### src/rtl/op_mode_controller.sv
// Debounces the switch-encoder op code and converts it into an exclusive,
// handshaked unit enable with a one-cycle start pulse and an invalid-op blink LED.
module op_mode_controller #(
  parameter int STABLE_CYCLES = 16,
  parameter int BLINK_PERIOD  = 8
) (
  input  logic       clk,
  input  logic       rst_n,
  input  logic [2:0] op_in,
  input  logic       busy,
  output logic [2:0] active_op,
  output logic [4:0] mode_en,
  output logic       mode_start,
  output logic       led_err
);

  localparam int CW = (STABLE_CYCLES > 1) ? $clog2(STABLE_CYCLES) : 1;
  localparam int BW = (BLINK_PERIOD > 1) ? $clog2(BLINK_PERIOD) : 1;
  localparam logic [CW-1:0] CNT_MAX   = CW'(STABLE_CYCLES - 1);
  localparam logic [CW-1:0] CNT_LOAD  = CW'(STABLE_CYCLES - 2);
  localparam logic [BW-1:0] BLINK_MAX = BW'(BLINK_PERIOD - 1);

  typedef enum logic [1:0] {
    IDLE   = 2'd0,
    ACTIVE = 2'd1,
    DRAIN  = 2'd2
  } state_t;

  state_t        state_r;
  logic [2:0]    cand_r;
  logic [CW-1:0] cnt_r;
  logic [2:0]    filt_op_r;
  logic [BW-1:0] blink_r;

  function automatic logic [4:0] onehot(input logic [2:0] op);
    case (op)
      3'd1:    onehot = 5'b10000;
      3'd2:    onehot = 5'b01000;
      3'd3:    onehot = 5'b00100;
      3'd4:    onehot = 5'b00010;
      3'd5:    onehot = 5'b00001;
      default: onehot = 5'b00000;
    endcase
  endfunction

  function automatic logic [2:0] map_op(input logic [2:0] op);
    case (op)
      3'd6, 3'd7: map_op = 3'd0;
      default:    map_op = op;
    endcase
  endfunction

  // Debounce filter: filt_op loads on the edge where cand has been seen STABLE_CYCLES times
  always_ff @(posedge clk or negedge rst_n) begin
    if (!rst_n) begin
      cand_r    <= 3'd0;
      cnt_r     <= '0;
      filt_op_r <= 3'd0;
    end else if (op_in != cand_r) begin
      cand_r <= op_in;
      cnt_r  <= '0;
    end else if (cnt_r != CNT_MAX) begin
      cnt_r <= cnt_r + CW'(1);
      if (cnt_r == CNT_LOAD) begin
        filt_op_r <= map_op(cand_r);
      end else begin
        filt_op_r <= filt_op_r;
      end
    end else begin
      filt_op_r <= map_op(cand_r);
    end
  end

  // Mode ownership FSM with registered enable, owner and start pulse
  always_ff @(posedge clk or negedge rst_n) begin
    if (!rst_n) begin
      state_r    <= IDLE;
      active_op  <= 3'd0;
      mode_en    <= 5'b00000;
      mode_start <= 1'b0;
    end else begin
      mode_start <= 1'b0;
      case (state_r)
        IDLE: begin
          if (filt_op_r != 3'd0) begin
            active_op  <= filt_op_r;
            mode_en    <= onehot(filt_op_r);
            mode_start <= 1'b1;
            state_r    <= ACTIVE;
          end else begin
            state_r <= IDLE;
          end
        end
        ACTIVE: begin
          if (filt_op_r == active_op) begin
            state_r <= ACTIVE;
          end else if (busy) begin
            mode_en <= 5'b00000;
            state_r <= DRAIN;
          end else if (filt_op_r != 3'd0) begin
            active_op  <= filt_op_r;
            mode_en    <= onehot(filt_op_r);
            mode_start <= 1'b1;
            state_r    <= ACTIVE;
          end else begin
            active_op <= 3'd0;
            mode_en   <= 5'b00000;
            state_r   <= IDLE;
          end
        end
        DRAIN: begin
          // The old owner may be re-granted here; it still gets a fresh start pulse
          if (busy) begin
            state_r <= DRAIN;
          end else if (filt_op_r != 3'd0) begin
            active_op  <= filt_op_r;
            mode_en    <= onehot(filt_op_r);
            mode_start <= 1'b1;
            state_r    <= ACTIVE;
          end else begin
            active_op <= 3'd0;
            state_r   <= IDLE;
          end
        end
        default: begin
          active_op <= 3'd0;
          mode_en   <= 5'b00000;
          state_r   <= IDLE;
        end
      endcase
    end
  end

  // Invalid-op indicator: toggles every BLINK_PERIOD cycles while filt_op is 0
  always_ff @(posedge clk or negedge rst_n) begin
    if (!rst_n) begin
      blink_r <= '0;
      led_err <= 1'b0;
    end else if (filt_op_r == 3'd0) begin
      if (blink_r == BLINK_MAX) begin
        blink_r <= '0;
        led_err <= ~led_err;
      end else begin
        blink_r <= blink_r + BW'(1);
      end
    end else begin
      blink_r <= '0;
      led_err <= 1'b0;
    end
  end

endmodule

### config.mk
export PLATFORM = asap7
export DESIGN_NAME = op_mode_controller
export DESIGN_NICKNAME = d
export VERILOG_FILES = /design/src/rtl/op_mode_controller.sv
export SDC_FILE = /design/constraint.sdc
export NUM_CORES = 1
export LEC_CHECK = 0
export BUFFER_PORTS_ARGS = -buffer_cell BUFx2_ASAP7_75t_R
export CORE_UTILIZATION = 50
export CORNER = TC
export CTS_CLUSTER_DIAMETER = 20
export DETAILED_ROUTE_END_ITERATION = 10
export GPL_TIMING_DRIVEN = 1
export PLACE_DENSITY_LB_ADDON = 0.3
export SLEW_MARGIN = 15
export SYNTH_ARGS = -nofsm -noshare
export SYNTH_HDL_FRONTEND = slang
export SYNTH_SLANG_ARGS = --single-unit
### constraint.sdc
# times in ps, capacitances in fF
create_clock -name clk -period 190 [get_ports clk]
set_input_delay 0 -clock clk [delete_from_list [all_inputs] [get_ports clk]]
set_output_delay 0 -clock clk [all_outputs]
set_load 2 [all_outputs]
==> results.tsv, run 1 <==
metric	value	unit
path_class	register to register	
avgSynthCellArea	0.1556	um2
synthToLayoutAreaGrowth	35.75	%
synth_cell_type_count	25	
grt_pass1_vias	1350	
grt_max_degree	26	
htreeDepth	1	
ys_warn_count	1	
drt_pass1_iterations	3	
status	complete, but fails checks	
vias	1390	
place_congestion	0.4797	
synth_top_cell_by_area	DFFASRHQNx1	
nFillCells	181	
ys_seq_elements	25	
p_leak	20.44	nW
core_area	36.57	um2
synth_comb_area_leader	compound AO/OA/AOI/OAI gates	
insertedDiodeCount	0	
cts-root-buf	BUFx2	
synth_top_area_share	49.13	%
route.detailed.drc	0	
dieHeight	8.211	um
reg2reg_depth	4	
cts_sinks	25	
cts_buffers	3	
die_area	67.42	um2
worstSkewPairLatency	50	ps
cp.required	225	ps
die_w	8.211	um
synthXorXnorAreaFrac	6.878	%
instances_no_fill	248	
fin_crit	227.0	ps
cp-start-kind	register	
drt_iter0_markers	39	
cap_violations	0	
clkTransAtPathRegs	41	ps
fmax	4.406	GHz
yosys-top-cells-area	DFFASRHQNx1, AND3x1, INVx1, AO221x1, OA21x2	
path_max_fanout	8	
slew-limit-headroom	66.72	%
initial_core_util	52.75	%
dp.final_hpwl	239.9	um
grt_pass1_wl	553	um
ys_seq_area_share	49.13	%
power	0.0004783	W
grt_use_total	6.335	%
r2r-start	filt_op_r[2]$_DFFE_PN0P_	
r2r_end	mode_en[0]$_DFFE_PN0P_	
slew_violations	0	
place_inst	219	
synthAdderAreaFrac	0	%
synth_cells	124	
worstSetupEndpointType	register	
cp.arrival	262	ps
rsz0062_at_grt	true	
drive_above_1_share	42.16	%
ioPinCount	16	
grt.overflow.total	0	
p_per_area	18270	nW/um2
setup_viol	17	
routedWlPerCell	1.270	um
cts_tree	built	
viasPerCell	5.605	
detailroute.wirelength.m3	165	um
peakVddDrop	0.005780	V
drtAntennaViolNets	0	
wl	315	um
hold_viol_final	0	
hold_class	primary input to async pin	
final.setup.worst_slack	-36.95	ps
synth_simple_gate_area_share	15.80	%
skew	4.826	ps
violations	setup timing	
syn_area	19.29	um2
m4_length	25	um
worst_slew_pin_slew	106.5	ps
clk_path_buf_depth	2	
post-route-util	71.61	%
synth_compound_area_share	18.90	%
fp-row-count	22	
rrSetupSlack	-37	ps
m2Wirelength	119	um
fin_nets	211	
period_share	119.4	%
port_buffers	15	
## layout by cell type, fill, tap and decap left out, drive strengths merged, types with 4 or more instances in the layout
master | Yosys | routed
AND3 | 12 | 12
AO21 | 8 | 8
AO221 | 5 | 5
AOI21 | 5 | 5
BUF | 8 | 64
DFFASRHQN | 25 | 25
INV | 20 | 20
NAND2 | 5 | 5
OA21 | 7 | 7
OR3 | 4 | 4
TIEHI | 1 | 25
XNOR2 | 4 | 4
XOR2 | 4 | 4
## sequential cells by signal, summed over array words and instances, names as in the netlist
register	flops
cand_r	3
mode_start	1
blink_r	3
cnt_r	4
mode_en	5
led_err	1
state_r	2
active_op	3
filt_op_r	3
## report_power, final
part           total (W)  leakage, nW  switching (W)  internal, W
clock          0.0000660        0.273      0.0000444    0.0000216
combinational   0.000247         16.2       0.000123     0.000124
sequential      0.000166         3.99      0.0000128     0.000153
total           0.000478         20.4       0.000180     0.000298
## layer usage
metal,track usage [%],share of wire [%]
M7,0,0
M3,13.63,52
M4,1.781,7.9
M5,2.062,1.6
M2,13.44,38
M6,0,0
## Yosys cell counts
cell,instances
OR3x1,4
OAI22x1,3
AND5x2,1
XNOR2x2,1
AND2x2,3
AND3x1,12
TIEHIx1,1
AO211x2,1
NOR3x1,1
XNOR2x1,3
AO21x1,7
OAI21x1,2
AND4x1,3
NAND2x1,5
BUFx2,4
AOI21x1,5
DFFASRHQNx1,25
XOR2x2,4
BUFx6f,4
OA21x2,7
INVx1,20
AO221x1,5
AO21x2,1
OR4x1,1
NOR2x1,1
## how the worst max path moves through the flow
stage	from	endpoint	slack (ps)	cells after the start
4_1_cts	filt_op_r[2]$_DFFE_PN0P_	mode_en[0]$_DFFE_PN0P_	-36	4
5_1_grt	active_op[1]$_DFFE_PN0P_	mode_en[3]$_DFFE_PN0P_	-44	4
2_1_floorplan	filt_op_r[1]$_DFFE_PN0P_	mode_en[0]$_DFFE_PN0P_	-28	5
3_5_place_dp	filt_op_r[2]$_DFFE_PN0P_	mode_en[0]$_DFFE_PN0P_	-32	4
3_3_place_gp	filt_op_r[1]$_DFFE_PN0P_	mode_en[0]$_DFFE_PN0P_	-27	4
6_report	filt_op_r[2]$_DFFE_PN0P_	mode_en[0]$_DFFE_PN0P_	-37	4
## kinds of logic (layout without fill, tap and decap cells)
group                     count (synthesis)  in the layout
and+or+nand+nor                          31             31
AOI/OAI and AO/OA                        31             31
xor gates and xnor gates                  8              8
DFF                                      25             25
buffers and inverters                    28             84
other                                     1             25
## metrics by stage
step	TNS, ps	hold slack, ps	setup slack, ps	area, um2
floorplan	-240.5	-21.16	-28.31	20.46
global placement	-254.5	7.850	-26.96	23.82
detailed placement	-332.8	7.887	-32.38	23.82
CTS	-354.1	6.387	-36.00	25.97
global route	-456.0	7.037	-43.77	26.19
finish	-363.5	5.811	-36.95	26.19
## critical path, cell delays in order (launching register included)
cell and delay, ps:
DFFASRHQNx1 79, XNOR2x1 30, AND5x2 51, AO221x1 28, OA21x2 23
## cell type report
| type | count | area, um2 | area share (%) |
|---|---|---|---|
| Multi-Input combinational cell | 70 | 8.194 | 31.29 |
| Tap cell | 44 | 1.283 | 4.900 |
| Sequential cell | 25 | 9.477 | 36.19 |
| Inverter | 20 | 0.9185 | 3.508 |
| Timing Repair Buffer | 60 | 4.928 | 18.82 |
| Clock buffer | 4 | 0.2916 | 1.114 |
| Tie cell | 25 | 1.094 | 4.176 |
## repair_timing
action | 4_1_cts | 5_1_grt
gates resized for setup | 3 | 3
setup buffers | 6 | 2
pin swaps | 7 | 6
endpoints found under the setup margin | 18 | 20
hold buffers | 17 | 0
hold endpoints to repair | 30 | 0
(Power assumes the default switching activity.)
==> inputs of run 2 (changes only) <==
--- a/config.mk
+++ b/config.mk
@@ -5,12 +5,12 @@
 export SDC_FILE = /design/constraint.sdc
 export NUM_CORES = 1
 export LEC_CHECK = 0
-export BUFFER_PORTS_ARGS = -buffer_cell BUFx2_ASAP7_75t_R
+export BUFFER_PORTS_ARGS = -buffer_cell BUFx3_ASAP7_75t_R
 export CORE_UTILIZATION = 50
 export CORNER = TC
 export CTS_CLUSTER_DIAMETER = 20
 export DETAILED_ROUTE_END_ITERATION = 10
-export GPL_TIMING_DRIVEN = 1
+export GPL_TIMING_DRIVEN = 0
 export PLACE_DENSITY_LB_ADDON = 0.3
 export SLEW_MARGIN = 15
 export SYNTH_ARGS = -nofsm -noshare
==> run 2 against run 1 <==
Against the previous run: the run still ends with setup timing unresolved; count of clock-buffer cells in the layout did not move; via count fell by 0.65%; cell count fell by 2.8%; wire length rose by 4.8%; clock skew rose by 0.23 ps; sequential cell count did not move; critical path depth rose by 1; setup slack got worse by 1.4 ps; combinational power rose by 3%; die area did not move; global-route usage rose by 0.054 points; highest routed layer unchanged.
==> results.tsv, run 2 (same netlist as run 1, synthesis figures left out) <==
metric	value	unit	change
cts_tree	built		
dp.final_hpwl	221.4	um	-7.7%
cts_sinks	25		unchanged
cp.required	227	ps	+3 ps
slew_violations	0		unchanged
hold_class	primary input to register		
core_area	36.57	um2	unchanged
slew-limit-headroom	66.47	%	-0.26 points
period_share	120.2	%	+0.75 points
status	complete, but fails checks		
violations	setup timing		
cts-root-buf	BUFx2		
cp.arrival	266	ps	+4 ps
skew	5.055	ps	+0.2291 ps
critPathSlowestCell	DFFASRHQNx1		
worst_slew_pin_slew	107.3	ps	+0.8232 ps
rsz0062_at_grt	true		
vias	1381		-0.65%
nFillCells	176		-2.8%
layout_commonest_cell	BUFx3		
fin_area	26.05	um2	-0.50%
cp-start-kind	register		
grt_use_total	6.389	%	+0.054 points
port_buffers	15		unchanged
insertedDiodeCount	0		unchanged
drtAntennaViolNets	0		unchanged
clkTransAtPathRegs	41	ps	about the same
cp_cell_sequence	BUFx6f, XNOR2x1, AND5x2, AO221x1, OA21x2		
placed_area	23.05	um2	-3.2%
worstSetupEndpointType	register		
place_congestion	0.4754		-0.90%
peakVddDrop	0.005337	V	-7.7%
synthToLayoutAreaGrowth	35.07	%	
drt_iter0_markers	20		-49%
setup_viol	17		unchanged
p_per_area	18640	nW/um2	+2.1%
worst_hold_slack	3.934	ps	-1.877 ps
route.detailed.drc	0		unchanged
grt_pass1_wl	552	um	-0.18%
fp-row-count	22		unchanged
hold_viol_final	0		unchanged
wl	330	um	+4.8%
regMostFlops	mode_en		
die_w	8.211	um	unchanged
worstSkewPairLatency	49	ps	about the same
routedWlPerCell	1.369	um	+7.8%
initial_core_util	52.75	%	unchanged
grt.overflow.total	0		unchanged
largest_reg_flops	5		unchanged
dieHeight	8.211	um	unchanged
fmax	4.379	GHz	-0.62%
grt_max_degree	26		unchanged
cp_slowest_stage_delay	65	ps	-14 ps
top_regs	mode_en (5), cnt_r (4)		
clk_path_buf_depth	2		unchanged
final_cell_mix	BUFx3, DFFASRHQNx1, TIEHIx1, BUFx2, INVx1		
die_area	67.42	um2	unchanged
path_max_fanout	8		unchanged
fin_tns_setup	-422.0	ps	-58.50 ps
path_class	register to register		
fin_nets	204		-3.3%
p_leak	20.26	nW	-0.89%
htreeDepth	1		unchanged
cap_violations	0		unchanged
cts_buffers	3		unchanged
fin_crit	228.4	ps	+1.423 ps
grt_pass1_vias	1287		-4.7%
final.setup.worst_slack	-38.38	ps	-1.423 ps
ioPinCount	16		unchanged
viasPerCell	5.730		+2.2%
drive_above_1_share	40.61	%	-1.5 points
drt_pass1_iterations	2		-1
[run 2: changes by cell type in the layout (fill, tap and decap cells not counted), sizes merged]
| cell | previous run | this run |
|---|---|---|
| BUF | 64 | 57 |
[run 2: metal layers]
layer  global-route usage (%)  wire, um  vias up
M7                          0         0        -
M6                          0         0        0
M5                      2.320         8        0
M4                      2.027        24       10
M3                      14.39       186       66
M2                      12.35       110      775
M1                          -         -      530
[run 2: worst max-delay path: cells and delay by family (launching register included)]
| kind | cells | cell delay, ps |
|---|---|---|
| xor+xnor | 1 | 24 |
| simple gates | 1 | 54 |
| compound gates | 2 | 51 |
| buf+inv | 1 | 22 |
| flops | 1 | 65 |
[run 2: worst paths after layout]
kind / startpoint / endpoint / slack, ps / cells past startpoint
worst min-delay path: busy / state_r[1]$_DFF_PN0_ / 4 / 5
max in group asynchronous: rst_n / cand_r[0]$_DFFE_PN0P_ / 156 / 4
worst max register to register: filt_op_r[1]$_DFFE_PN0P_ / mode_en[1]$_DFFE_PN0P_ / -38 / 5
min in group asynchronous: rst_n / mode_start$_DFF_PN0_ / 4 / 4
worst max-delay path: filt_op_r[1]$_DFFE_PN0P_ / mode_en[1]$_DFFE_PN0P_ / -38 / 5
worst min register to register: cnt_r[3]$_DFFE_PN0P_ / cnt_r[3]$_DFFE_PN0P_ / 63 / 1
[run 2: power breakdown]
part           total [W]  switching (W)  internal, W
registers       0.000166      0.0000130     0.000153
logic           0.000254       0.000126     0.000128
clock network  0.0000660      0.0000444    0.0000216
total           0.000486       0.000184     0.000302
[run 2: stage by stage]
stage,power (W),utilization [%],cells,worst slack (ps)
after CTS,0.0004858,70.41,239,-39.18
final,0.0004857,71.25,241,-38.38
after floorplan,0.0003519,-,148,-28.31
after global routing,0.0005039,71.25,241,-42.10
after global placement,0.0003997,63.04,207,-37.52
after detailed placement,0.0004038,63.04,207,-41.09
[run 2: timing repair]
| action | in CTS | in global routing |
|---|---|---|
| pin swaps | 6 | 3 |
| hold buffers | 14 | 0 |
| setup buffers | 14 | 2 |
| resized for setup | 4 | 1 |
| hold endpoints to repair | 33 | 0 |
| endpoints found under the setup margin | 17 | 18 |
[run 2: layout make-up]
class                      count  area (um2)  area share (%)
tie                           25       1.094           4.197
inverter                      20      0.9040           3.469
tap                           44       1.283           4.924
multi-input combinational     70       8.340           32.01
sequential                    25       9.477           36.37
buffer                         8      0.8748           3.358
clock buffer                   4      0.2916           1.119
timing repair buffer          45       3.791           14.55
